Note: the PDK is modified. The flow below ran on ASAP7 with modified .lib files, in which the cells' delays, pin capacitances and power were randomly rescaled. The results are therefore not those of the original ASAP7. The other PDK files (.lef, .gds, wire RC) are unchanged.

**config.mk**
```make
export PLATFORM = asap7
export DESIGN_NAME = alu_control_pipe
export DESIGN_NICKNAME = d
export VERILOG_FILES = /design/src/rtl/alu_ctrl_pkg.sv /design/src/rtl/alu_ctrl_decode.sv /design/src/rtl/alu_control_pipe.sv
export SDC_FILE = /design/constraint.sdc
export NUM_CORES = 1
export LEC_CHECK = 0
export ABC_AREA = 1
export BC_NLDM_LIB_FILES = /design/modified/asap7sc7p5t_AO_RVT_FF_nldm_211120.lib /design/modified/asap7sc7p5t_INVBUF_RVT_FF_nldm_220122.lib /design/modified/asap7sc7p5t_OA_RVT_FF_nldm_211120.lib /design/modified/asap7sc7p5t_SIMPLE_RVT_FF_nldm_211120.lib /design/modified/asap7sc7p5t_SEQ_RVT_FF_nldm_220123.lib
export BUFFER_PORTS_ARGS = -buffer_cell BUFx2_ASAP7_75t_R
export CAP_MARGIN = 15
export CORE_UTILIZATION = 59
export CORNER = BC
export CTS_BUF_LIST = BUFx4_ASAP7_75t_R BUFx8_ASAP7_75t_R
export CTS_CLUSTER_DIAMETER = 20
export CTS_CLUSTER_SIZE = 12
export DETAILED_ROUTE_END_ITERATION = 16
export GPL_ROUTABILITY_DRIVEN = 1
export GPL_TIMING_DRIVEN = 0
export PLACE_DENSITY = 0.95
export SETUP_SLACK_MARGIN = 30.0
export SLEW_MARGIN = 15
export SYNTH_ARGS = -nofsm -noshare
export SYNTH_HDL_FRONTEND = slang
export SYNTH_SLANG_ARGS = --single-unit
```
**constraint.sdc**
```tcl
# times in ps, capacitances in fF
create_clock -name clk -period 205 [get_ports clk]
set_clock_uncertainty 15 [all_clocks]
set_input_delay 30.75 -clock clk [delete_from_list [all_inputs] [get_ports clk]]
set_output_delay 30.75 -clock clk [all_outputs]
set_load 2 [all_outputs]
```
**src/rtl/alu_ctrl_pkg.sv**
```systemverilog
// Shared constants for the LEGv8 ALU control decoder: ALUOp codes, opcode
// patterns and ALU control-line encodings.
package alu_ctrl_pkg;

  localparam logic [1:0] ALUOP_MEM = 2'b00;
  localparam logic [1:0] ALUOP_CBZ = 2'b01;
  localparam logic [1:0] ALUOP_R   = 2'b10;
  localparam logic [1:0] ALUOP_I   = 2'b11;

  localparam logic [10:0] OP_ADD = 11'b10001011000;
  localparam logic [10:0] OP_SUB = 11'b11001011000;
  localparam logic [10:0] OP_AND = 11'b10001010000;
  localparam logic [10:0] OP_ORR = 11'b10101010000;
  localparam logic [10:0] OP_LSL = 11'b11010011011;
  localparam logic [10:0] OP_LSR = 11'b11010011010;

  // I-type opcodes are 10 bits wide; the low instruction bit is don't-care.
  localparam logic [9:0] OPI_ADDI = 10'b1001000100;
  localparam logic [9:0] OPI_SUBI = 10'b1101000100;
  localparam logic [9:0] OPI_ANDI = 10'b1001001000;
  localparam logic [9:0] OPI_ORRI = 10'b1011001000;

  localparam logic [3:0] ALU_AND   = 4'b0000;
  localparam logic [3:0] ALU_ORR   = 4'b0001;
  localparam logic [3:0] ALU_ADD   = 4'b0010;
  localparam logic [3:0] ALU_LSL   = 4'b0011;
  localparam logic [3:0] ALU_LSR   = 4'b0100;
  localparam logic [3:0] ALU_SUB   = 4'b0110;
  localparam logic [3:0] ALU_PASSB = 4'b0111;

  typedef struct packed {
    logic       illegal;
    logic [3:0] ctrl;
  } dec_out_t;

endpackage

```
**src/rtl/alu_ctrl_decode.sv**
```systemverilog
// Combinational ALUOp/opcode decode table producing the ALU control code and
// an illegal flag; unknown codes fall back to a safe ADD.
module alu_ctrl_decode
  import alu_ctrl_pkg::*;
(
  input  logic [10:0] opcode,
  input  logic [1:0]  alu_op,
  output logic [3:0]  control,
  output logic        illegal
);

  always_comb begin
    control = ALU_ADD;
    illegal = 1'b0;
    case (alu_op)
      ALUOP_MEM: control = ALU_ADD;
      ALUOP_CBZ: control = ALU_PASSB;
      ALUOP_R: begin
        case (opcode)
          OP_ADD:  control = ALU_ADD;
          OP_SUB:  control = ALU_SUB;
          OP_AND:  control = ALU_AND;
          OP_ORR:  control = ALU_ORR;
          OP_LSL:  control = ALU_LSL;
          OP_LSR:  control = ALU_LSR;
          default: illegal = 1'b1;
        endcase
      end
      ALUOP_I: begin
        case (opcode[10:1])
          OPI_ADDI: control = ALU_ADD;
          OPI_SUBI: control = ALU_SUB;
          OPI_ANDI: control = ALU_AND;
          OPI_ORRI: control = ALU_ORR;
          default:  illegal = 1'b1;
        endcase
      end
      // X/Z on alu_op lands here in four-state simulation.
      default: illegal = 1'b1;
    endcase
  end

endmodule

```
**src/rtl/alu_control_pipe.sv**
```systemverilog
// Elastic, DEPTH-stage pipelined ALU control decoder with valid/ready and flush.
// Optional illegal-op counter (err_count/err_clr) enabled by ALU_CTRL_ERRCNT_EN.
module alu_control_pipe
  import alu_ctrl_pkg::*;
#(
  parameter int OPC_W  = 11,
  parameter int CTRL_W = 4,
  parameter int DEPTH  = 2
)
(
  input  logic              clk,
  input  logic              rst,
  input  logic              flush,
  input  logic              in_valid,
  output logic              in_ready,
  input  logic [OPC_W-1:0]  inst31_21,
  input  logic [1:0]        alu_op,
  output logic              out_valid,
  input  logic              out_ready,
  output logic [CTRL_W-1:0] control_line,
  output logic              illegal
`ifdef ALU_CTRL_ERRCNT_EN
  ,
  input  logic              err_clr,
  output logic [15:0]       err_count
`endif
);

  dec_out_t               dec;
  dec_out_t [DEPTH-1:0]   data_vec;
  logic     [DEPTH-1:0]   valid_vec;
  logic     [DEPTH-1:0]   advance;
  logic                   accept;
  logic                   out_hs;

  alu_ctrl_decode u_decode (
    .opcode  (inst31_21[OPC_W-1 -: 11]),
    .alu_op  (alu_op),
    .control (dec.ctrl),
    .illegal (dec.illegal)
  );

  assign out_hs   = valid_vec[DEPTH-1] & out_ready;
  assign in_ready = ~valid_vec[0] | advance[0];
  assign accept   = in_valid & in_ready & ~flush;

  // Ready ripples back from the consumer so a full pipeline streams bubble-free.
  always_comb begin
    advance = '0;
    advance[DEPTH-1] = out_hs;
    for (int k = DEPTH - 2; k >= 0; k--) begin
      advance[k] = valid_vec[k] & (~valid_vec[k+1] | advance[k+1]);
    end
  end

  genvar gi;
  generate
    for (gi = 0; gi < DEPTH; gi++) begin : stage_g
      logic     valid_reg;
      dec_out_t data_reg;
      logic     src_valid;
      dec_out_t src_data;

      if (gi == 0) begin : g_src_in
        assign src_valid = accept;
        assign src_data  = dec;
      end else begin : g_src_prev
        assign src_valid = valid_vec[gi-1];
        assign src_data  = data_vec[gi-1];
      end

      // Data only reloads with a valid source so the last stage holds while idle.
      always_ff @(posedge clk) begin
        if (rst) begin
          valid_reg <= 1'b0;
          data_reg  <= '0;
        end else if (flush) begin
          valid_reg <= 1'b0;
        end else if (~valid_reg | advance[gi]) begin
          valid_reg <= src_valid;
          if (src_valid) begin
            data_reg <= src_data;
          end
        end
      end

      assign valid_vec[gi] = valid_reg;
      assign data_vec[gi]  = data_reg;
    end
  endgenerate

  assign out_valid    = valid_vec[DEPTH-1];
  assign control_line = CTRL_W'(data_vec[DEPTH-1].ctrl);
  assign illegal      = data_vec[DEPTH-1].illegal;

`ifdef ALU_CTRL_ERRCNT_EN
  logic [15:0] err_count_reg;

  always_ff @(posedge clk) begin
    if (rst || err_clr) begin
      err_count_reg <= 16'h0000;
    end else if (out_hs && illegal && (err_count_reg != 16'hFFFF)) begin
      err_count_reg <= err_count_reg + 16'h0001;
    end
  end

  assign err_count = err_count_reg;
`endif

endmodule

```
**asap7_excerpts/config.mk**
```make
# Some lines of asap7/config.mk
# A value set with ?= is a default, which the design's own settings replace.
export DONT_USE_CELLS          = *x1p*_ASAP7* *xp*_ASAP7*
export DONT_USE_CELLS          += SDF* ICG*
export IO_PLACER_H             ?= M4
export IO_PLACER_V             ?= M5
export PLACE_DENSITY ?= 0.60
export MIN_ROUTING_LAYER       ?= M2
export MIN_CLK_ROUTING_LAYER   ?= M4
export MAX_ROUTING_LAYER       ?= M7
```
**asap7_excerpts/tech.lef**
```lef
# Some lines of asap7/lef/asap7_tech_1x_201209.lef
LAYER M2
  TYPE ROUTING ;
  DIRECTION HORIZONTAL ;
  WIDTH 0.018 ;
  PITCH 0.045 0.036 ;
END M2
LAYER M3
  TYPE ROUTING ;
  DIRECTION VERTICAL ;
  PITCH 0.036 ;
  WIDTH 0.018 ;
END M3
LAYER M4
  TYPE ROUTING ;
  DIRECTION HORIZONTAL ;
  PITCH 0.048 ;
  WIDTH 0.024 ;
END M4
LAYER M5
  TYPE ROUTING ;
  DIRECTION VERTICAL ;
  PITCH 0.048 ;
  WIDTH 0.024 ;
END M5
LAYER M6
  TYPE ROUTING ;
  DIRECTION HORIZONTAL ;
  PITCH 0.064 ;
  WIDTH 0.032 ;
END M6
LAYER M7
  TYPE ROUTING ;
  DIRECTION VERTICAL ;
  PITCH 0.064 ;
  WIDTH 0.032 ;
  TYPE ROUTING ;
  DIRECTION VERTICAL ;
END M7
# Some lines of asap7/lef/asap7sc7p5t_28_R_1x_220121a.lef
SITE asap7sc7p5t
  CLASS CORE ;
  SIZE 0.054 BY 0.270 ;
END asap7sc7p5t
```
**asap7_excerpts/setRC.tcl**
```tcl
# Some lines of asap7/setRC.tcl
# kohm/um and fF/um, for estimates until the routed wires are extracted.
set_layer_rc -layer M2 -resistance 4.62311E-02 -capacitance 1.84542E-01
set_layer_rc -layer M3 -resistance 3.63251E-02 -capacitance 1.53955E-01
set_layer_rc -layer M4 -resistance 2.03083E-02 -capacitance 1.89434E-01
set_layer_rc -layer M5 -resistance 1.93005E-02 -capacitance 1.71593E-01
set_layer_rc -layer M6 -resistance 1.18619E-02 -capacitance 1.76146E-01
set_layer_rc -layer M7 -resistance 1.25311E-02 -capacitance 1.47030E-01
set_wire_rc -signal -resistance 3.23151E-02 -capacitance 1.73323E-01
set_wire_rc -clock -resistance 5.13971E-02 -capacitance 1.44549E-01
```
**asap7_excerpts/modified/cells.lib**
```liberty
/* modified .lib: these are not the original PDK's values */
/* An excerpt, not the whole library; the values are the modified ones that the flow read. Cells:
   for some kinds of gate, the type with the most total area after synthesis of run 1. It also
   covers part of the worst setup path after layout of run 1. Delay tables are given for some arcs
   of that path, cut to the rows and columns near its slews and loads. The other tables are samples,
   cut to their first index points. Units and nominal conditions, the same in each file, are given
   once. Other cells, attributes and tables are omitted. */
/* /design/modified/asap7sc7p5t_AO_RVT_FF_nldm_211120.lib (modified) */
library (asap7sc7p5t_AO_RVT_FF_nldm_211120) {
  delay_model : table_lookup;
  capacitive_load_unit (1,ff);
  leakage_power_unit : "1pW";
  time_unit : "1ps";
  voltage_unit : "1V";
  nom_voltage : 0.77;
  lu_table_template (delay_template_7x7_x1) {
    variable_1 : input_net_transition;
    variable_2 : total_output_net_capacitance;
  }
  power_lut_template (power_template_7x7_x1) {
    variable_1 : input_transition_time;
    variable_2 : total_output_net_capacitance;
  }
  cell (AOI21x1_ASAP7_75t_R) {
    area : 0.11664;
    leakage_power () {
      value : 129.268;
    }
    pin (Y) {
      direction : output;
      function : "(!A1 * !B) + (!A2 * !B)";
      timing () {
        related_pin : "A1";
        timing_sense : negative_unate;
        timing_type : combinational;
        cell_rise (delay_template_7x7_x1) {
          index_1 ("5, 10");
          index_2 ("0.36, 0.72, 1.44");
          values ( \
            "3.34216, 3.92245, 5.0281", \
            "3.86868, 4.51378, 5.63858" \
          );
        }
      }
      internal_power () {
        related_pin : "B";
        when : "(!A1 * !A2)";
        rise_power (power_template_7x7_x1) {
          index_1 ("5, 10, 20");
          index_2 ("0.36, 0.72, 1.44");
          values ( \
            "0.334544, 0.339469, 0.344589", \
            "0.328914, 0.331647, 0.336467", \
            "0.333286, 0.334264, 0.336018" \
          );
        }
      }
    }
    pin (A1) {
      direction : input;
      capacitance : 1.40096;
    }
    pin (A2) {
      direction : input;
      capacitance : 1.23144;
    }
    pin (B) {
      direction : input;
      capacitance : 1.40303;
    }
  }
}
/* /design/modified/asap7sc7p5t_INVBUF_RVT_FF_nldm_220122.lib (modified) */
library (asap7sc7p5t_INVBUF_RVT_FF_nldm_211120) {
  lu_table_template (delay_template_7x7_x1) {
    variable_1 : input_net_transition;
    variable_2 : total_output_net_capacitance;
  }
  cell (BUFx2_ASAP7_75t_R) {
    area : 0.0729;
    leakage_power () {
      value : 180.046;
    }
    pin (Y) {
      direction : output;
      function : "A";
      timing () {
        related_pin : "A";
        timing_sense : positive_unate;
        timing_type : combinational;
        cell_fall (delay_template_7x7_x1) {
          index_1 ("5, 10");
          index_2 ("1.44, 2.88, 5.76");
          values ( \
            "9.24262, 10.7678, 13.4005", \
            "10.3728, 11.8991, 14.5116" \
          );
        }
      }
    }
    pin (A) {
      direction : input;
      capacitance : 0.698221;
    }
  }
  cell (INVx1_ASAP7_75t_R) {
    area : 0.04374;
    leakage_power () {
      value : 45.9888;
    }
    pin (Y) {
      direction : output;
      function : "!A";
      timing () {
        related_pin : "A";
        timing_sense : negative_unate;
        timing_type : combinational;
        cell_fall (delay_template_7x7_x1) {
          index_1 ("5, 10");
          index_2 ("0.72, 1.44, 2.88");
          values ( \
            "3.66098, 4.97546, 7.58889", \
            "4.61014, 6.19063, 8.86837" \
          );
        }
      }
    }
    pin (A) {
      direction : input;
      capacitance : 0.656367;
    }
  }
}
/* /design/modified/asap7sc7p5t_OA_RVT_FF_nldm_211120.lib (modified) */
library (asap7sc7p5t_OA_RVT_FF_nldm_211120) {
  lu_table_template (delay_template_7x7_x1) {
    variable_1 : input_net_transition;
    variable_2 : total_output_net_capacitance;
  }
  cell (OA211x2_ASAP7_75t_R) {
    area : 0.11664;
    leakage_power () {
      value : 149.423;
    }
    pin (Y) {
      direction : output;
      function : "(A1 * B * C) + (A2 * B * C)";
      timing () {
        related_pin : "A1";
        timing_sense : positive_unate;
        timing_type : combinational;
        cell_rise (delay_template_7x7_x1) {
          index_1 ("5, 10");
          index_2 ("1.44, 2.88");
          values ( \
            "17.8103, 20.464", \
            "19.1164, 21.6821" \
          );
        }
      }
    }
    pin (A1) {
      direction : input;
      capacitance : 0.606106;
    }
    pin (A2) {
      direction : input;
      capacitance : 0.638869;
    }
    pin (B) {
      direction : input;
      capacitance : 0.489459;
    }
    pin (C) {
      direction : input;
      capacitance : 0.500932;
    }
  }
}
/* /design/modified/asap7sc7p5t_SIMPLE_RVT_FF_nldm_211120.lib (modified) */
library (asap7sc7p5t_SIMPLE_RVT_FF_nldm_250407) {
  lu_table_template (delay_template_7x7) {
    variable_1 : input_net_transition;
    variable_2 : total_output_net_capacitance;
  }
  power_lut_template (power_template_7x7) {
    variable_1 : input_transition_time;
    variable_2 : total_output_net_capacitance;
  }
  cell (AND2x2_ASAP7_75t_R) {
    area : 0.08748;
    cell_leakage_power : 96.8729;
    leakage_power () {
      value : 96.8729;
    }
    pin (Y) {
      direction : output;
      function : "(A * B)";
    }
    pin (A) {
      direction : input;
      capacitance : 0.571182;
    }
    pin (B) {
      direction : input;
      capacitance : 0.582781;
    }
  }
  cell (AND3x1_ASAP7_75t_R) {
    area : 0.08748;
    pin (Y) {
      direction : output;
      function : "(A * B * C)";
      timing () {
        related_pin : "B";
        timing_sense : positive_unate;
        timing_type : combinational;
        cell_rise (delay_template_7x7) {
          index_1 ("10, 20");
          index_2 ("0.72, 1.44, 2.88");
          values ( \
            "10.0996, 11.5799, 14.1183", \
            "11.1602, 12.6487, 15.1922" \
          );
        }
      }
    }
    pin (A) {
      direction : input;
      capacitance : 0.659855;
    }
    pin (B) {
      direction : input;
      capacitance : 0.618571;
    }
    pin (C) {
      direction : input;
      capacitance : 0.651871;
    }
  }
  cell (NAND3x1_ASAP7_75t_R) {
    area : 0.16038;
    cell_leakage_power : 198.677;
    leakage_power () {
      value : 198.677;
    }
    pin (Y) {
      direction : output;
      function : "(!A) + (!B) + (!C)";
      timing () {
        related_pin : "A";
        timing_sense : negative_unate;
        timing_type : combinational;
        cell_rise (delay_template_7x7) {
          index_1 ("5, 10, 20");
          index_2 ("0.72, 1.44");
          values ( \
            "4.56295, 5.94351", \
            "5.58655, 6.93395", \
            "7.16282, 8.87482" \
          );
        }
      }
      internal_power () {
        related_pin : "C";
        rise_power (power_template_7x7) {
          index_1 ("5, 10, 20");
          index_2 ("0.72, 1.44, 2.88");
          values ( \
            "1.8475, 1.85106, 1.85311", \
            "1.81815, 1.82146, 1.82953", \
            "1.79678, 1.79997, 1.80606" \
          );
        }
      }
    }
    pin (A) {
      direction : input;
      capacitance : 1.37806;
    }
    pin (B) {
      direction : input;
      capacitance : 1.3405;
    }
    pin (C) {
      direction : input;
      capacitance : 1.29341;
    }
  }
  cell (NOR2x1_ASAP7_75t_R) {
    area : 0.08748;
    cell_leakage_power : 52.7538;
    leakage_power () {
      value : 52.7538;
    }
    pin (Y) {
      direction : output;
      function : "(!A * !B)";
      timing () {
        related_pin : "A";
        timing_sense : negative_unate;
        timing_type : combinational;
        cell_rise (delay_template_7x7) {
          index_1 ("5, 10, 20");
          index_2 ("0.72, 1.44");
          values ( \
            "5.4229, 6.93272", \
            "6.39697, 7.95498", \
            "7.65188, 9.50947" \
          );
        }
      }
    }
    pin (A) {
      direction : input;
      capacitance : 1.08944;
    }
    pin (B) {
      direction : input;
      capacitance : 1.10419;
    }
  }
  cell (OR2x2_ASAP7_75t_R) {
    area : 0.08748;
    cell_leakage_power : 136.703;
    leakage_power () {
      value : 136.703;
    }
    pin (Y) {
      direction : output;
      function : "(A) + (B)";
      timing () {
        related_pin : "A";
        timing_sense : positive_unate;
        timing_type : combinational;
        cell_rise (delay_template_7x7) {
          index_1 ("5, 10, 20");
          index_2 ("1.44, 2.88");
          values ( \
            "9.85575, 11.4809", \
            "10.9326, 12.5536", \
            "12.9623, 14.5831" \
          );
        }
      }
    }
    pin (A) {
      direction : input;
      capacitance : 0.752096;
    }
    pin (B) {
      direction : input;
      capacitance : 0.749375;
    }
  }
  cell (TIELOx1_ASAP7_75t_R) {
    area : 0.04374;
    cell_leakage_power : 3.02309;
    leakage_power () {
      value : 3.02309;
    }
    pin (L) {
      direction : output;
      function : "0";
    }
  }
}
/* /design/modified/asap7sc7p5t_SEQ_RVT_FF_nldm_220123.lib (modified) */
library (asap7sc7p5t_SEQ_RVT_FF_nldm_220123) {
  lu_table_template (delay_template_7x7) {
    variable_1 : input_net_transition;
    variable_2 : total_output_net_capacitance;
  }
  power_lut_template (passive_power_template_7x1) {
    variable_1 : input_transition_time;
  }
  cell (DFFHQNx1_ASAP7_75t_R) {
    area : 0.2916;
    leakage_power () {
      value : 256.187;
    }
    pin (QN) {
      direction : output;
      function : "IQN";
      timing () {
        related_pin : "CLK";
        timing_sense : non_unate;
        timing_type : rising_edge;
        cell_fall (delay_template_7x7) {
          index_1 ("5, 10, 20");
          index_2 ("2.88, 5.76");
          values ( \
            "40.7342, 49.417", \
            "42.2331, 50.9149", \
            "44.8888, 53.5735" \
          );
        }
      }
    }
    pin (CLK) {
      direction : input;
      capacitance : 0.610752;
      internal_power () {
        when : "(!D * !QN)";
        fall_power (passive_power_template_7x1) {
          index_1 ("5, 10");
          values ( \
            "0.82483, 0.818172" \
          );
        }
      }
    }
    pin (D) {
      direction : input;
      capacitance : 0.726979;
    }
    ff (IQN,IQNN) {
      clocked_on : "CLK";
      next_state : "!D";
    }
  }
}
```
The following results are with the modified .lib, not the original.
# Word level (Yosys, flattened, before mapping)
# Cells that the tools add are included.
[totals]
latchBits = 0
output_inout_bits = 7
rom_bits = 0
ramBits = 0
regBits = 12
elab_cells = 40
memories = 0
[classes]
mul = 0
n_div = 0
addsub = 0
n_mux = 6
reduce_logical = 6
n_eq_ne = 13
bitwise = 9
shifts = 0
n_lt_le_gt_ge = 0
[ops]
columns = ["operator", "count"]
rows = [
  ["$eq A11 B11 Y1 const B", 6],
  ["$eq A10 B10 Y1 const B", 4],
  ["$pmux W4 S4", 1],
  ["$pmux W3 S5", 1],
  ["$pmux W3 S3", 1],
  ["$reduce_and A3 Y1", 2],
  ["$reduce_or A6 Y1", 1],
  ["$and A1 B1 Y1", 4],
  ["$eq A2 B2 Y1 const B", 2],
  ["$reduce_or A4 Y1", 1],
  ["$not A1 Y1", 3],
  ["$eq A2 B1 Y1 const B", 1],
  ["$logic_not A2 Y1", 1],
  ["$mux W1", 2],
  ["$or A1 B1 Y1", 2],
  ["$pmux W1 S2", 1],
  ["$reduce_or A2 Y1", 1],
]

# Depth between registers and ports, before layout
# Gate-level depths: netlist of run 1.
[depth]
depth_word = 7
mapped_depth = 8
ltp_nobuf = 8

# Cells and area by module
# Synthesis of run 1 repeated with hierarchy kept, for this count alone.
[hier_totals]
cells_unflattened = 132
area_unflattened_um2 = 15.061
[modules_own_cells]
columns = ["mod", "instances", "area_per_inst_um2", "cells_each"]
rows = [
  ["alu_control_pipe", 1, 8.938, 71],
  ["alu_ctrl_decode", 1, 6.124, 61],
]

# Least setup slack after synthesis of run 1
# Ideal clock, no wire load.
[synth_path]
path_type = "register to register"
startpoint = "register stage_g[1].valid_reg, in the netlist out_valid"
endpoint = "register stage_g[1].data_reg, in the netlist control_line[0]"
n_path_buf = 0
arrival_time_ps = 92.4
path_stages_with_launch = 4
setup_time_ps = 14.9
required_time_ps = 175.1
synth_period_minus_slack_ps = 122.3
path_slack_ps = 82.7
cell_sequence = "DFFHQNx1 NOR2x2 NOR3x1 OA211x2"
[synth_between]
elab_chain_cells = 3
word_cells_on_any_way = 4
[synth_rtl]
columns = ["element", "line_no", "text"]
rows = [
  ["from (decl)", "alu_control_pipe.sv:59", "logic valid_reg;"],
  ["from (signal assigned)", "alu_control_pipe.sv:80", "valid_reg <= src_valid;"],
  ["$and A1 B1 Y1 or $not A1 Y1 (tied branches)", "alu_control_pipe.sv:43, alu_control_pipe.sv:79", ""],
  ["$or A1 B1 Y1 *", "alu_control_pipe.sv:79", "end else if (~valid_reg | advance[gi]) begin"],
  ["$reduce_and A3 Y1 (no source line) *", "--", ""],
  ["to (signal assigned)", "alu_control_pipe.sv:82", "data_reg <= src_data;"],
  ["to (decl)", "alu_control_pipe.sv:60", "dec_out_t data_reg;"],
]
# Every way passes the cells marked *; elsewhere a longest branch is shown, timed or not.
# A chain may end at the register's enable or synchronous reset.

# Worst setup path after layout of run 1
[layout_path]
startpoint = "register stage_g[1].valid_reg, in the netlist out_valid"
endpoint = "output port in_ready"
[layout_between]
elab_chain_cells = 4
word_cells_on_any_way = 5
[layout_rtl]
columns = ["element", "line_no", "text"]
rows = [
  ["$and A1 B1 Y1 or $not A1 Y1 (tied branches)", "alu_control_pipe.sv:43, alu_control_pipe.sv:52", ""],
  ["$or A1 B1 Y1 *", "alu_control_pipe.sv:52", "advance[k] = valid_vec[k] & (~valid_vec[k+1] | advance[k+1]);"],
  ["$and A1 B1 Y1 *", "alu_control_pipe.sv:52", ""],
  ["$or A1 B1 Y1 *", "alu_control_pipe.sv:44", "assign in_ready = ~valid_vec[0] | advance[0];"],
  ["to (decl)", "alu_control_pipe.sv:15", "output logic in_ready,"],
]
# Marks and branches as above.

# The excerpt's cells in the synthesized netlist of run 1
[synth_cells_by_type]
columns = ["cell_type", "count", "total_area_um2"]
rows = [
  ["DFFHQNx1", 10, 2.916],
  ["AOI21x1", 9, 1.050],
  ["NAND3x1", 5, 0.802],
  ["AND2x2", 8, 0.700],
  ["INVx1", 16, 0.700],
  ["NOR2x1", 8, 0.700],
  ["OA211x2", 6, 0.700],
  ["AND3x1", 4, 0.350],
  ["BUFx2", 4, 0.292],
  ["OR2x2", 3, 0.262],
  ["TIELOx1", 1, 0.044],
  ["other types (12)", 36, 3.951],
  ["all cells", 110, 12.466],
]

# Cell delays on the worst setup path of the routed design of run 1
# Loads are pin plus wire capacitance. Wire resistance can move a delay away from a plain table lookup.
[layout_launch]
path_type = "register to output"
launch_clock_arrival_ps = 24.5
[layout_path_arcs]
columns = ["cell_type", "pins", "edges", "wire_delay_in_ps", "in_slew_ps", "load_cap_fF", "arc_delay_ps", "out_arrival_ps"]
rows = [
  ["DFFHQNx1", "CLK -> QN", "rise -> fall", 0.0, 8.3, 2.97, 41.9, 66.4],
  ["INVx1", "A -> Y", "fall -> rise", 0.2, 25.0, 1.44, 9.7, 76.3],
  ["AND3x1", "B -> Y", "rise -> rise", 0.1, 11.7, 1.50, 11.8, 88.2],
  ["INVx1", "A -> Y", "rise -> fall", 0.1, 7.9, 0.77, 4.3, 92.6],
  ["BUFx2", "A -> Y", "fall -> fall", 0.1, 4.8, 2.26, 10.0, 102.7],
]
[layout_path_end]
arrival_time_ps = 102.9
required_time_ps = 159.2
path_slack_ps = 56.3

The following results are with the modified .lib, not the original.
==> results of run 1 <==
## layout make-up
type                       count  area (um2)  area share, %
buffer                         5       0.437           2.82
sequential                    10        2.92           18.8
timing repair buffer          25        1.82           11.7
multi-input combinational     72        7.93           51.1
tie                            1      0.0437          0.282
tap                           32       0.933           6.01
inverter                      22        1.14           7.32
clock buffer                   3       0.306           1.97
## stage by stage
stage / std cells / util [%] / power [mW]
floorplan: 110 / - / 0.134
global placement: 165 / 76.9 / 0.151
detailed placement: 165 / 76.9 / 0.152
CTS: 170 / 79.2 / 0.219
global route: 170 / 79.2 / 0.223
finish: 170 / 79.2 / 0.218
## power groups by stage
stage	clock network [mW]	logic, mW	registers (mW)
final	0.0669	0.0601	0.0910
after global routing	0.0695	0.0621	0.0912
after CTS	0.0674	0.0602	0.0911
after detailed placement	0	0.0591	0.0928
after global placement	0	0.0580	0.0927
after floorplan	0	0.0418	0.0926
## routing by layer
metal / wire [um] / share of wire, % / up-vias / GRT usage, %
M7: 0 / 0 / - / 0
M5: 11 / 5.2 / 0 / 3.45
M4: 17 / 8.1 / 13 / 2.77
M2: 66 / 31 / 454 / 9.85
M6: 0 / 0 / 0 / 0
M1: - / - / 407 / -
M3: 114 / 54 / 37 / 16.1
## repair_timing
| action | in CTS | in global routing |
|---|---|---|
| hold buffers | 2 | 0 |
| endpoints found under the setup margin | 0 | 0 |
| hold endpoints to repair | 2 | 0 |
## critical path: stages (launching register included)
cell	delay, ps
DFFHQNx1	42
INVx1	10
AND3x1	12
INVx1	4
BUFx2	10
## path summary, 6_finish.rpt
check,from,end,slack (ps)
worst max-delay path,out_valid,in_ready,56
worst min-delay path,rst,data_vec[1],3
worst max register to register,out_valid,control_line[1],80
worst min register to register,data_vec[4],data_vec[4],23
## cell usage in the layout, fill, tap and decap left out, drive strengths merged, types with 3 or more instances in the layout
master,instances
AND2,10
AND3,4
AND4,3
AO21,9
AOI21,9
BUF,33
DFFHQN,10
INV,22
NAND2,10
NAND3,5
NOR2,10
OA211,6
OR2,3
## cell families after synthesis
| kind of cell | share of synthesized area (%) |
|---|---|
| AO/OA/AOI/OAI | 24.1 |
| buffers and inverters | 12.6 |
| AND/OR/NAND/NOR | 39.5 |
| other | 0.351 |
| flip-flops | 23.4 |
==> metrics.txt, run 1 <==
# TYPE chip_impl_metric gauge
chip_impl_info{name="status",value="completed"} 1
chip_impl_metric{name="p_sw",unit="uW"} 56.7
chip_impl_metric{name="clk_pin_slew",unit="ps"} 8
chip_impl_metric{name="grt_start_max_net_pins",unit=""} 9
chip_impl_metric{name="worstRegToRegCells",unit=""} 3
chip_impl_metric{name="seqPwrFrac",unit="%"} 41.7
chip_impl_metric{name="fin_setup_tns",unit="ps"} 0
chip_impl_metric{name="first_pass_iteration_count_of_the_detailed_router",unit=""} 3
chip_impl_metric{name="h-tree-depth",unit=""} 1
chip_impl_metric{name="power.ir.vdd_worst",unit="uV"} 5800
chip_impl_metric{name="placed_cell_area",unit="um2"} 15.1
chip_impl_info{name="yosys-top-cells-area",value="DFFHQNx1 (23%), AOI21x1 (8.4%), NAND3x1 (6.4%)"} 1
chip_impl_metric{name="timing.final.crit_share",unit="%"} 72.5
chip_impl_metric{name="p_sw_share",unit="%"} 26.0
chip_impl_metric{name="cts_setup_buffers",unit=""} 0
chip_impl_info{name="tritoncts",value="done"} 1
chip_impl_info{name="yosysMostFrequentCell",value="INVx1"} 1
chip_impl_info{name="critical_path_class",value="flop to output port"} 1
chip_impl_metric{name="grt_usage",unit="%"} 6.68
chip_impl_metric{name="cp.arrival",unit="ps"} 103
chip_impl_info{name="synth_top_flop_cell",value="DFFHQNx1"} 1
chip_impl_metric{name="final.fill_count",unit=""} 97
chip_impl_metric{name="slew_headroom",unit="%"} 87.5
chip_impl_metric{name="setup_ws",unit="ps"} 56.3
chip_impl_metric{name="power.leakage",unit="nW"} 15.1
chip_impl_metric{name="route.final.wire_length",unit="um"} 210
chip_impl_metric{name="layout_min_cycle_time",unit="ps"} 149
chip_impl_metric{name="netlist-cell-type-count",unit=""} 23
chip_impl_metric{name="design.core.area",unit="um2"} 19.6
chip_impl_metric{name="ant_nets",unit=""} 0
chip_impl_info{name="setup_repair_after_global_routing_missed_its_margin",value="false"} 1
chip_impl_metric{name="cts.sink_count",unit=""} 10
chip_impl_metric{name="die_area",unit="um2"} 43.5
chip_impl_metric{name="power.clock.fraction",unit="%"} 30.7
chip_impl_metric{name="worstMarginPinSlew",unit="ps"} 39.9
chip_impl_metric{name="gpl.final_weighted_congestion",unit=""} 0.470
chip_impl_metric{name="synthesis.nets",unit=""} 128
chip_impl_metric{name="drv_cap",unit=""} 0
chip_impl_info{name="post_synth_most_frequent_cells",value="INVx1 (16), DFFHQNx1 (10), AO21x1 (9), AOI21x1 (9)"} 1
chip_impl_metric{name="placement_rows",unit=""} 16
chip_impl_metric{name="cts.repair.resized",unit=""} 0
chip_impl_metric{name="finish.net_count",unit=""} 158
chip_impl_metric{name="floorplan.initialDensity",unit="%"} 63.6
chip_impl_metric{name="total_power_per_unit_cell_area",unit="nW/um2"} 14000
chip_impl_metric{name="final_hold_viol_count",unit=""} 0
chip_impl_metric{name="final_max_slew_viol_count",unit=""} 0
chip_impl_metric{name="pwr-share-comb",unit="%"} 27.6
chip_impl_metric{name="drt_via_density",unit=""} 5.36
chip_impl_metric{name="int_pwr",unit="uW"} 161
chip_impl_metric{name="antenna_cells_inserted",unit=""} 0
chip_impl_metric{name="synthesis.area_per_instance",unit="um2"} 0.113
chip_impl_metric{name="fin_hold_ws",unit="ps"} 3.03
chip_impl_metric{name="first_pass_grt_wire_length",unit="um"} 369
chip_impl_metric{name="vias_in_the_first_global_route",unit=""} 976
chip_impl_metric{name="cts-root-to-sink-buffers",unit=""} 2
chip_impl_metric{name="synth_seq_cells",unit=""} 10
chip_impl_info{name="netlist.top_cell.by_area",value="DFFHQNx1"} 1
chip_impl_metric{name="dp_hpwl",unit="um"} 192
chip_impl_metric{name="dieWidth",unit="um"} 6.60
chip_impl_metric{name="synthesis.area",unit="um2"} 12.5
chip_impl_info{name="endpoint_kind",value="output port"} 1
chip_impl_metric{name="synthesis.instances",unit=""} 110
chip_impl_metric{name="cp_data_required_time",unit="ps"} 159
chip_impl_metric{name="grt.overflow.total",unit=""} 0
chip_impl_metric{name="routedWlPerCell",unit="um"} 1.24
chip_impl_metric{name="io_buffer_count",unit=""} 23
chip_impl_info{name="startpoint_type",value="flop"} 1
chip_impl_metric{name="route.vias.total",unit=""} 911
chip_impl_metric{name="post_route_cells_drive_above_1_share",unit="%"} 47.8
chip_impl_metric{name="synthesis.yosys.warnings",unit=""} 1
chip_impl_metric{name="tritoncts.num_buffers",unit=""} 3
chip_impl_metric{name="floorplan.die.height",unit="um"} 6.60
chip_impl_metric{name="whs_path_depth",unit=""} 3
chip_impl_metric{name="asyncSetResetFlopFracSynth",unit="%"} 0
chip_impl_metric{name="timing.fmax",unit="MHz"} 6730
chip_impl_metric{name="clk-insertion-delay-late",unit="ps"} 25
chip_impl_metric{name="largest_reg_flops",unit=""} 4
chip_impl_info{name="hold_path.class",value="primary input to flop"} 1
chip_impl_metric{name="final_design_area_no_fill",unit="um2"} 15.5
chip_impl_metric{name="first_iter_violations",unit=""} 14
chip_impl_metric{name="route.detailed.drc",unit=""} 0
chip_impl_info{name="root_buffer",value="BUFx4"} 1
chip_impl_metric{name="critical_path_peak_fanout",unit=""} 2
chip_impl_metric{name="ios",unit=""} 25
chip_impl_metric{name="worst_slack_after_detailed_placement",unit="ps"} 76.6
chip_impl_metric{name="final-setup-viol-count",unit=""} 0
chip_impl_metric{name="synthDominantCellAreaShare",unit="%"} 23.4
chip_impl_metric{name="area_growth_syn_to_layout",unit="%"} 24.6
chip_impl_metric{name="synth_sequential_area_ratio",unit="%"} 23.4
No activity file was read; power rests on OpenSTA's default activity.
==> run 2, diff against run 1 <==
--- a/config.mk
+++ b/config.mk
@@ -9,7 +9,7 @@
 export BC_NLDM_LIB_FILES = /design/modified/asap7sc7p5t_AO_RVT_FF_nldm_211120.lib /design/modified/asap7sc7p5t_INVBUF_RVT_FF_nldm_220122.lib /design/modified/asap7sc7p5t_OA_RVT_FF_nldm_211120.lib /design/modified/asap7sc7p5t_SIMPLE_RVT_FF_nldm_211120.lib /design/modified/asap7sc7p5t_SEQ_RVT_FF_nldm_220123.lib
 export BUFFER_PORTS_ARGS = -buffer_cell BUFx2_ASAP7_75t_R
 export CAP_MARGIN = 15
-export CORE_UTILIZATION = 59
+export CORE_UTILIZATION = 55
 export CORNER = BC
 export CTS_BUF_LIST = BUFx4_ASAP7_75t_R BUFx8_ASAP7_75t_R
 export CTS_CLUSTER_DIAMETER = 20
@@ -17,7 +17,7 @@
 export DETAILED_ROUTE_END_ITERATION = 16
 export GPL_ROUTABILITY_DRIVEN = 1
 export GPL_TIMING_DRIVEN = 0
-export PLACE_DENSITY = 0.95
+export PLACE_DENSITY = 0.94
 export SETUP_SLACK_MARGIN = 30.0
 export SLEW_MARGIN = 15
 export SYNTH_ARGS = -nofsm -noshare
==> constraint.sdc (replaced) <==
# times in ps, capacitances in fF
create_clock -name clk -period 140 [get_ports clk]
set_clock_uncertainty 15 [all_clocks]
set_input_delay 21 -clock clk [delete_from_list [all_inputs] [get_ports clk]]
set_output_delay 21 -clock clk [all_outputs]
set_load 2 [all_outputs]
The following results are with the modified .lib, not the original.
==> run 2 against run 1 <==
  * Combinational power up 68%
  * Utilization down 0.27 points
  * Setup slack worse by 52 ps
  * First-iteration DRC count up 43%
  * Global-route usage up 0.70 points
  * Sequential share of layout area down 1.7 points
  * Power up 57%
  * Via count up 5.9%
  * Sequential power up 46%
  * Non-clock buffer count up 11
  * Critical endpoint unchanged
  * Highest routed layer unchanged
==> metrics.txt, run 2 (synthesis results as in run 1) <==
# TYPE chip_impl_metric gauge
chip_impl_info{name="timing.critical_path.mode_cell",value="INVx1"} 1
chip_impl_metric{name="final_max_slew_viol_count",unit=""} 0
chip_impl_metric{name="design.core.area",unit="um2"} 21.6
chip_impl_metric{name="cp_data_required_time",unit="ps"} 104
chip_impl_metric{name="grt.overflow.total",unit=""} 0
chip_impl_metric{name="worst-r2r-setup-slack",unit="ps"} 8
chip_impl_metric{name="floorplan.die.height",unit="um"} 6.76
chip_impl_info{name="cpLargestDelayFamily",value="flip-flops"} 1
chip_impl_metric{name="routed-wl-m3",unit="um"} 129
chip_impl_metric{name="fin_setup_tns",unit="ps"} 0
chip_impl_metric{name="critical_path_depth",unit=""} 4
chip_impl_metric{name="final_hold_viol_count",unit=""} 0
chip_impl_info{name="slowest_cell_on_the_critical_path",value="DFFHQNx1"} 1
chip_impl_metric{name="worstMarginPinSlew",unit="ps"} 23.3
chip_impl_metric{name="route.detailed.drc",unit=""} 0
chip_impl_metric{name="slew_headroom",unit="%"} 92.7
chip_impl_metric{name="timing.fmax",unit="MHz"} 7390
chip_impl_metric{name="clk-insertion-delay-late",unit="ps"} 25
chip_impl_metric{name="final-setup-viol-count",unit=""} 0
chip_impl_metric{name="critical_path_peak_fanout",unit=""} 2
chip_impl_metric{name="drv_cap",unit=""} 0
chip_impl_info{name="startpoint",value="stage_g[0].valid_reg"} 1
chip_impl_metric{name="layout.core_utilization",unit="%"} 79.0
chip_impl_info{name="most_used_cells_in_the_layout_excluding_fill_and_tap_cells",value="BUFx2 (26), INVx1 (15), BUFx3 (10), DFFHQNx1 (10)"} 1
chip_impl_metric{name="timing.critical_path.buf_inv",unit=""} 3
chip_impl_info{name="r2r-end",value="data_vec[1]"} 1
chip_impl_info{name="startpoint_type",value="flop"} 1
chip_impl_metric{name="finish.net_count",unit=""} 169
chip_impl_metric{name="timing.final.crit_share",unit="%"} 96.7
chip_impl_info{name="tritoncts",value="done"} 1
chip_impl_metric{name="route.final.wire_length",unit="um"} 234
chip_impl_metric{name="drt_via_density",unit=""} 5.24
chip_impl_info{name="endpoint_kind",value="output port"} 1
chip_impl_info{name="worstPathCellList",value="INVx1 -> AND3x1 -> INVx1 -> BUFx3"} 1
chip_impl_metric{name="h-tree-depth",unit=""} 1
chip_impl_metric{name="clk_pin_slew",unit="ps"} 9
chip_impl_metric{name="power.ir.vdd_worst",unit="uV"} 8390
chip_impl_metric{name="floorplan.initialDensity",unit="%"} 57.8
chip_impl_metric{name="multi_input_combinational_cell_area",unit="um2"} 8.06
chip_impl_metric{name="p_sw",unit="uW"} 92.8
chip_impl_metric{name="power.clock.fraction",unit="%"} 31.5
chip_impl_metric{name="vias_in_the_first_global_route",unit=""} 1030
chip_impl_metric{name="post_route_cells_drive_above_1_share",unit="%"} 53.3
chip_impl_metric{name="placed_cell_area",unit="um2"} 15.1
chip_impl_info{name="status",value="completed"} 1
chip_impl_metric{name="cts-root-to-sink-buffers",unit=""} 2
chip_impl_metric{name="tritoncts.num_buffers",unit=""} 3
chip_impl_metric{name="area_growth_syn_to_layout",unit="%"} 36.6
chip_impl_metric{name="total_power_per_unit_cell_area",unit="nW/um2"} 20100
chip_impl_metric{name="dieWidth",unit="um"} 6.76
chip_impl_metric{name="worstRegToRegCells",unit=""} 8
chip_impl_metric{name="route.vias.total",unit=""} 965
chip_impl_info{name="root_buffer",value="BUFx4"} 1
chip_impl_metric{name="layout_min_cycle_time",unit="ps"} 135
chip_impl_metric{name="int_pwr",unit="uW"} 249
chip_impl_metric{name="detailroute.wirelength.m4",unit="um"} 15
chip_impl_info{name="hold_path.class",value="primary input to flop"} 1
chip_impl_metric{name="worst_path_largest_cell_delay",unit="ps"} 38
chip_impl_metric{name="first_iter_violations",unit=""} 20
chip_impl_metric{name="seqPwrFrac",unit="%"} 38.9
chip_impl_metric{name="largest_reg_flops",unit=""} 4
chip_impl_metric{name="first_pass_grt_wire_length",unit="um"} 413
chip_impl_metric{name="final_design_area_no_fill",unit="um2"} 17.0
chip_impl_metric{name="cp.arrival",unit="ps"} 99
chip_impl_info{name="critical_path_class",value="flop to output port"} 1
chip_impl_metric{name="io_buffer_count",unit=""} 23
chip_impl_metric{name="ff_latch_area",unit="um2"} 2.92
chip_impl_metric{name="first_pass_iteration_count_of_the_detailed_router",unit=""} 3
chip_impl_metric{name="p_sw_share",unit="%"} 27.1
chip_impl_metric{name="placement_rows",unit=""} 17
chip_impl_metric{name="ant_nets",unit=""} 0
chip_impl_metric{name="antenna_cells_inserted",unit=""} 0
chip_impl_metric{name="power.leakage",unit="nW"} 18.3
chip_impl_info{name="hold_startpoint",value="rst"} 1
chip_impl_info{name="setup_repair_after_global_routing_missed_its_margin",value="true"} 1
chip_impl_metric{name="pwr-share-comb",unit="%"} 29.6
chip_impl_metric{name="ios",unit=""} 25
chip_impl_info{name="mostFrequentLayoutCell",value="BUFx2"} 1
chip_impl_metric{name="final.fill_count",unit=""} 98
chip_impl_metric{name="gpl.final_weighted_congestion",unit=""} 0.477
chip_impl_metric{name="die_area",unit="um2"} 45.7
chip_impl_info{name="critical_path.endpoint",value="in_ready"} 1
chip_impl_info{name="origin_of_the_critical_flop_to_flop_path",value="stage_g[0].valid_reg"} 1
chip_impl_metric{name="dp_hpwl",unit="um"} 186
chip_impl_metric{name="fin_hold_ws",unit="ps"} 0.464
chip_impl_metric{name="wl_m2",unit="um"} 74
chip_impl_metric{name="grt_usage",unit="%"} 7.38
chip_impl_metric{name="grt_start_max_net_pins",unit=""} 9
chip_impl_metric{name="routedWlPerCell",unit="um"} 1.27
chip_impl_metric{name="cts.sink_count",unit=""} 10
chip_impl_info{name="top_signal_layer_used",value="M5"} 1
-- run 2: cell count changes in the layout (fill, tap and decap cells not counted) --
cell / delta
BUFx3: +10
BUFx2: -3
INVx1: -1
NOR3x2: +1
INVx2: +2
NOR3x1: -1
BUFx6f: +4
-- run 2: worst reg2reg max path: cells and delay by family (launching register included) --
| family | cells | stage delay, ps |
|---|---|---|
| flip-flops | 1 | 39 |
| buffers and inverters | 4 | 38 |
| AO/OA/AOI/OAI | 4 | 32 |
-- run 2: worst min-delay path by stage --
stage	depth (start not counted)	slack, ps	endpoint
floorplan	1	-0.7	data_vec[1]
global placement	2	11	data_vec[1]
detailed placement	2	11	data_vec[1]
CTS	4	0.4	data_vec[1]
global route	4	0.03	data_vec[1]
finish	4	0.5	data_vec[1]
-- run 2: area by class of cell --
type	instances	share of cell area (%)
multi-input cells	72	47.3
clock inverters	1	0.342
clock buffers	3	1.80
flip-flops and latches	10	17.1
tie cells	1	0.257
plain buffers	5	2.83
inverters	22	6.76
repair buffers	36	17.7
well taps	34	5.82
-- run 2: layer usage --
metal  vias up  global-route usage (%)
M2         480                    12.8
M1         429                       -
M3          40                    16.9
M4          16                    2.21
M7           -                       0
M5           0                    3.74
M6           0                       0
-- run 2: what timing repair did --
action                                 4_1_cts  5_1_grt
pin swaps                                    3        0
setup buffers                                4        1
hold buffers                                 8        0
setup endpoints to repair                   14       14
resized for setup                           15        1
endpoints found under the hold margin        5        0
-- run 2: power groups by stage --
stage	clock [mW]	sequential, mW	combinational (mW)
floorplan	0	0.136	0.0613
global placement	0	0.136	0.0849
detailed placement	0	0.136	0.0863
CTS	0.107	0.133	0.100
global route	0.115	0.133	0.105
finish	0.108	0.133	0.101
-- run 2: stage by stage --
step | power (mW) | cells | setup WS (ps)
2_1_floorplan | 0.197 | 110 | 17.7
3_3_place_gp | 0.221 | 167 | 14.8
3_5_place_dp | 0.222 | 167 | 13.2
4_1_cts | 0.340 | 183 | 7.53
5_1_grt | 0.352 | 184 | 2.84
6_report | 0.342 | 184 | 4.63
==> run 3, diff against run 2 <==
--- a/config.mk
+++ b/config.mk
@@ -5,11 +5,10 @@
 export SDC_FILE = /design/constraint.sdc
 export NUM_CORES = 1
 export LEC_CHECK = 0
-export ABC_AREA = 1
 export BC_NLDM_LIB_FILES = /design/modified/asap7sc7p5t_AO_RVT_FF_nldm_211120.lib /design/modified/asap7sc7p5t_INVBUF_RVT_FF_nldm_220122.lib /design/modified/asap7sc7p5t_OA_RVT_FF_nldm_211120.lib /design/modified/asap7sc7p5t_SIMPLE_RVT_FF_nldm_211120.lib /design/modified/asap7sc7p5t_SEQ_RVT_FF_nldm_220123.lib
 export BUFFER_PORTS_ARGS = -buffer_cell BUFx2_ASAP7_75t_R
 export CAP_MARGIN = 15
-export CORE_UTILIZATION = 55
+export CORE_UTILIZATION = 53
 export CORNER = BC
 export CTS_BUF_LIST = BUFx4_ASAP7_75t_R BUFx8_ASAP7_75t_R
 export CTS_CLUSTER_DIAMETER = 20
==> constraint.sdc (replaced) <==
# times in ps, capacitances in fF
create_clock -name clk -period 140 [get_ports clk]
set_clock_uncertainty 15 [all_clocks]
set_input_delay 14 -clock clk [delete_from_list [all_inputs] [get_ports clk]]
set_output_delay 14 -clock clk [all_outputs]
set_load 1 [all_outputs]
The following results are with the modified .lib, not the original.
==> run 3 against run 2 <==
  * Flip-flop and latch count is the same
  * Wire length shrank 4.3%
  * First-iteration DRC count shrank 55%
  * Utilization grew 5.1 points
  * Setup slack gained 5.2 ps
  * Power shrank 5.3%
  * Final cell count shrank 9.8%
  * Die area shrank 12%
  * Combinational power shrank 19%
  * Via count shrank 3.0%
  * Synthesized cell count shrank 17%
  * Critical path type is now flop to flop
  * Critical endpoint is now control_line[0]
  * Largest cell class unchanged
  * Largest power group unchanged
  * Highest routed layer unchanged
==> metrics.txt, run 3 <==
# TYPE chip_impl_metric gauge
chip_impl_metric{name="tritoncts.num_buffers",unit=""} 3
chip_impl_metric{name="routedWlPerCell",unit="um"} 1.35
chip_impl_metric{name="grt_usage",unit="%"} 7.22
chip_impl_metric{name="grt.overflow.total",unit=""} 0
chip_impl_info{name="whs_endpoint",value="data_vec[1]"} 1
chip_impl_metric{name="drt_via_density",unit=""} 5.64
chip_impl_info{name="status",value="completed"} 1
chip_impl_metric{name="layout_min_cycle_time",unit="ps"} 130
chip_impl_metric{name="netlist-cell-type-count",unit=""} 25
chip_impl_metric{name="fin_setup_tns",unit="ps"} 0
chip_impl_metric{name="final_design_area_no_fill",unit="um2"} 14.7
chip_impl_metric{name="finish.net_count",unit=""} 155
chip_impl_info{name="synth_comb_area_leader",value="simple AND/OR/NAND/NOR gates"} 1
chip_impl_metric{name="synthesis.area",unit="um2"} 10.0
chip_impl_info{name="most_used_cells_in_the_layout_excluding_fill_and_tap_cells",value="BUFx2 (34), INVx1 (20), BUFx3 (10), DFFHQNx1 (10), OR3x1 (8)"} 1
chip_impl_metric{name="route.detailed.drc",unit=""} 0
chip_impl_metric{name="drv_cap",unit=""} 0
chip_impl_metric{name="worst-r2r-setup-slack",unit="ps"} 10
chip_impl_metric{name="grt_start_max_net_pins",unit=""} 9
chip_impl_metric{name="timing.final.crit_share",unit="%"} 93.0
chip_impl_metric{name="synthesis.yosys.warnings",unit=""} 1
chip_impl_metric{name="power.leakage",unit="nW"} 15.7
chip_impl_metric{name="final_hold_viol_count",unit=""} 0
chip_impl_metric{name="synthDominantCellAreaShare",unit="%"} 29.1
chip_impl_metric{name="critical_path_peak_fanout",unit=""} 8
chip_impl_metric{name="whs_path_depth",unit=""} 4
chip_impl_metric{name="area_growth_syn_to_layout",unit="%"} 46.9
chip_impl_metric{name="clk_pin_slew",unit="ps"} 9
chip_impl_info{name="yosysMostFrequentCell",value="INVx1"} 1
chip_impl_metric{name="worst_slack_after_detailed_placement",unit="ps"} 3.17
chip_impl_metric{name="post_route_cells_drive_above_1_share",unit="%"} 50.7
chip_impl_metric{name="synth_seq_cells",unit=""} 10
chip_impl_info{name="setup_repair_after_global_routing_missed_its_margin",value="true"} 1
chip_impl_metric{name="io_buffer_count",unit=""} 23
chip_impl_info{name="mostFrequentLayoutCell",value="BUFx2"} 1
chip_impl_metric{name="cts.sink_count",unit=""} 10
chip_impl_metric{name="dieWidth",unit="um"} 6.35
chip_impl_metric{name="route.final.wire_length",unit="um"} 224
chip_impl_metric{name="synth_sequential_area_ratio",unit="%"} 29.1
chip_impl_metric{name="gpl.final_weighted_congestion",unit=""} 0.515
chip_impl_metric{name="synthesis.area_per_instance",unit="um2"} 0.110
chip_impl_metric{name="h-tree-depth",unit=""} 1
chip_impl_metric{name="cp.arrival",unit="ps"} 131
chip_impl_info{name="yosys-top-cells-area",value="DFFHQNx1 (29%), INVx1 (9.6%), OR3x1 (7.9%)"} 1
chip_impl_info{name="root_buffer",value="BUFx4"} 1
chip_impl_metric{name="floorplan.die.height",unit="um"} 6.35
chip_impl_metric{name="worstRegToRegCells",unit=""} 5
chip_impl_metric{name="synth-xor-area-share",unit="%"} 0
chip_impl_metric{name="placed_cell_area",unit="um2"} 12.8
chip_impl_info{name="r2r-end",value="control_line[0]"} 1
chip_impl_metric{name="ios",unit=""} 25
chip_impl_metric{name="final_max_slew_viol_count",unit=""} 0
chip_impl_metric{name="vias_in_the_first_global_route",unit=""} 968
chip_impl_info{name="startpoint_type",value="flop"} 1
chip_impl_metric{name="synthesis.instances",unit=""} 91
chip_impl_info{name="hold_startpoint",value="in_valid"} 1
chip_impl_info{name="timing.critical_path.mode_cell",value="OA211x2"} 1
chip_impl_metric{name="synth-adder-area-share",unit="%"} 0
chip_impl_info{name="tritoncts",value="done"} 1
chip_impl_metric{name="timing.fmax",unit="MHz"} 7680
chip_impl_metric{name="design.core.area",unit="um2"} 17.5
chip_impl_info{name="synth_top_flop_cell",value="DFFHQNx1"} 1
chip_impl_metric{name="worst_path_largest_cell_delay",unit="ps"} 39
chip_impl_metric{name="slew_headroom",unit="%"} 92.3
chip_impl_info{name="slowest_cell_on_the_critical_path",value="DFFHQNx1"} 1
chip_impl_metric{name="first_pass_grt_wire_length",unit="um"} 387
chip_impl_metric{name="total_power_per_unit_cell_area",unit="nW/um2"} 22000
chip_impl_metric{name="post_synthesis_share_of_cell_area_spent_on_and_or_nand_and_nor_gates",unit="%"} 31.0
chip_impl_metric{name="setup_ws",unit="ps"} 9.79
chip_impl_metric{name="asyncSetResetFlopFracSynth",unit="%"} 0
chip_impl_metric{name="synthesis.nets",unit=""} 109
chip_impl_info{name="worstPathCellList",value="BUFx3 -> OA211x2 -> BUFx6f -> NAND2x1 -> OA211x2"} 1
chip_impl_metric{name="clk-insertion-delay-late",unit="ps"} 25
chip_impl_metric{name="first_iter_violations",unit=""} 9
chip_impl_info{name="netlist.top_cell.by_area",value="DFFHQNx1"} 1
chip_impl_metric{name="worstMarginPinSlew",unit="ps"} 24.6
chip_impl_metric{name="route.vias.total",unit=""} 936
chip_impl_info{name="critical_path_class",value="flop to flop"} 1
chip_impl_metric{name="antenna_cells_inserted",unit=""} 0
chip_impl_metric{name="die_area",unit="um2"} 40.3
chip_impl_metric{name="largest_reg_flops",unit=""} 4
chip_impl_info{name="hold_path.class",value="primary input to flop"} 1
chip_impl_metric{name="final-setup-viol-count",unit=""} 0
chip_impl_metric{name="dp_hpwl",unit="um"} 155
chip_impl_info{name="post_synth_most_frequent_cells",value="INVx1 (22), DFFHQNx1 (10), OR3x1 (9)"} 1
chip_impl_metric{name="power.ir.vdd_worst",unit="uV"} 10200
chip_impl_metric{name="ant_nets",unit=""} 0
chip_impl_info{name="endpoint_kind",value="flop"} 1
chip_impl_metric{name="power",unit="uW"} 324
chip_impl_info{name="origin_of_the_critical_flop_to_flop_path",value="out_valid"} 1
chip_impl_metric{name="placement_rows",unit=""} 15
chip_impl_metric{name="cts-root-to-sink-buffers",unit=""} 2
chip_impl_metric{name="first_pass_iteration_count_of_the_detailed_router",unit=""} 3
chip_impl_metric{name="area_fraction_in_compound_gates_after_synthesis",unit="%"} 25.0
chip_impl_metric{name="cp_data_required_time",unit="ps"} 141
chip_impl_metric{name="floorplan.initialDensity",unit="%"} 57.2
run 3: routing by layer:
metal	track usage [%]	wire length, um	vias up
M2	14.0	79	475
M5	2.85	7	0
M6	0	0	0
M1	-	-	400
M3	15.9	120	52
M7	0	0	-
M4	2.16	17	9
run 3: cell families (layout without fill, tap and decap cells):
| family | Yosys count | count (layout) |
|---|---|---|
| AND/OR/NAND/NOR | 32 | 32 |
| AO/OA/AOI/OAI | 19 | 19 |
| flip-flops | 10 | 10 |
| buffers and inverters | 29 | 74 |
| other | 1 | 1 |
run 3: through the flow:
step / util (%) / hold slack (ps) / std cells
2_1_floorplan: - / -7.38 / 91
3_3_place_gp: 73.2 / 2.02 / 144
3_5_place_dp: 73.2 / 2.29 / 144
4_1_cts: 83.7 / 0.0600 / 166
5_1_grt: 84.1 / 1.47 / 166
6_report: 84.1 / 0.581 / 166
run 3: worst max-delay path, delay by kind of cell (launching register included):
kind / cells / cell delay [ps]
buffers and inverters: 2 / 23
and+or+nand+nor: 1 / 4
AOI/OAI and AO/OA: 2 / 39
DFF: 1 / 39
run 3: repair_timing:
| action | CTS | global route |
|---|---|---|
| pin swaps | 5 | 3 |
| setup buffers | 3 | 0 |
| hold buffers | 15 | 0 |
| endpoints found under the setup margin | 13 | 14 |
| gates resized for setup | 8 | 2 |
| hold endpoints to repair | 5 | 0 |
run 3: worst max-delay path by stage:
stage | from | endpoint | slack (ps) | cells after the start
6_report | out_valid | control_line[0] | 10 | 5
3_3_place_gp | inst31_21[4] | data_vec[0] | 4 | 6
3_5_place_dp | inst31_21[4] | data_vec[0] | 3 | 6
5_1_grt | stage_g[0].valid_reg | control_line[1] | 8 | 5
4_1_cts | stage_g[0].valid_reg | control_line[2] | 12 | 5
2_1_floorplan | stage_g[0].valid_reg | control_line[0] | 11 | 5
run 3: power by group:
group / internal, mW / switching [mW]
logic: 0.0453 / 0.0360
registers: 0.130 / 0.00342
clock network: 0.0630 / 0.0463
total: 0.238 / 0.0857
run 3: layout make-up:
cell class                 instances  area [um2]
tap                               30       0.875
clock inverter                     1      0.0583
timing repair buffer              41        3.16
inverter                          24        1.11
buffer                             5       0.481
fill                              75        2.78
sequential                        10        2.92
clock buffer                       3       0.306
tie                                1      0.0437
multi-input combinational         51        5.76
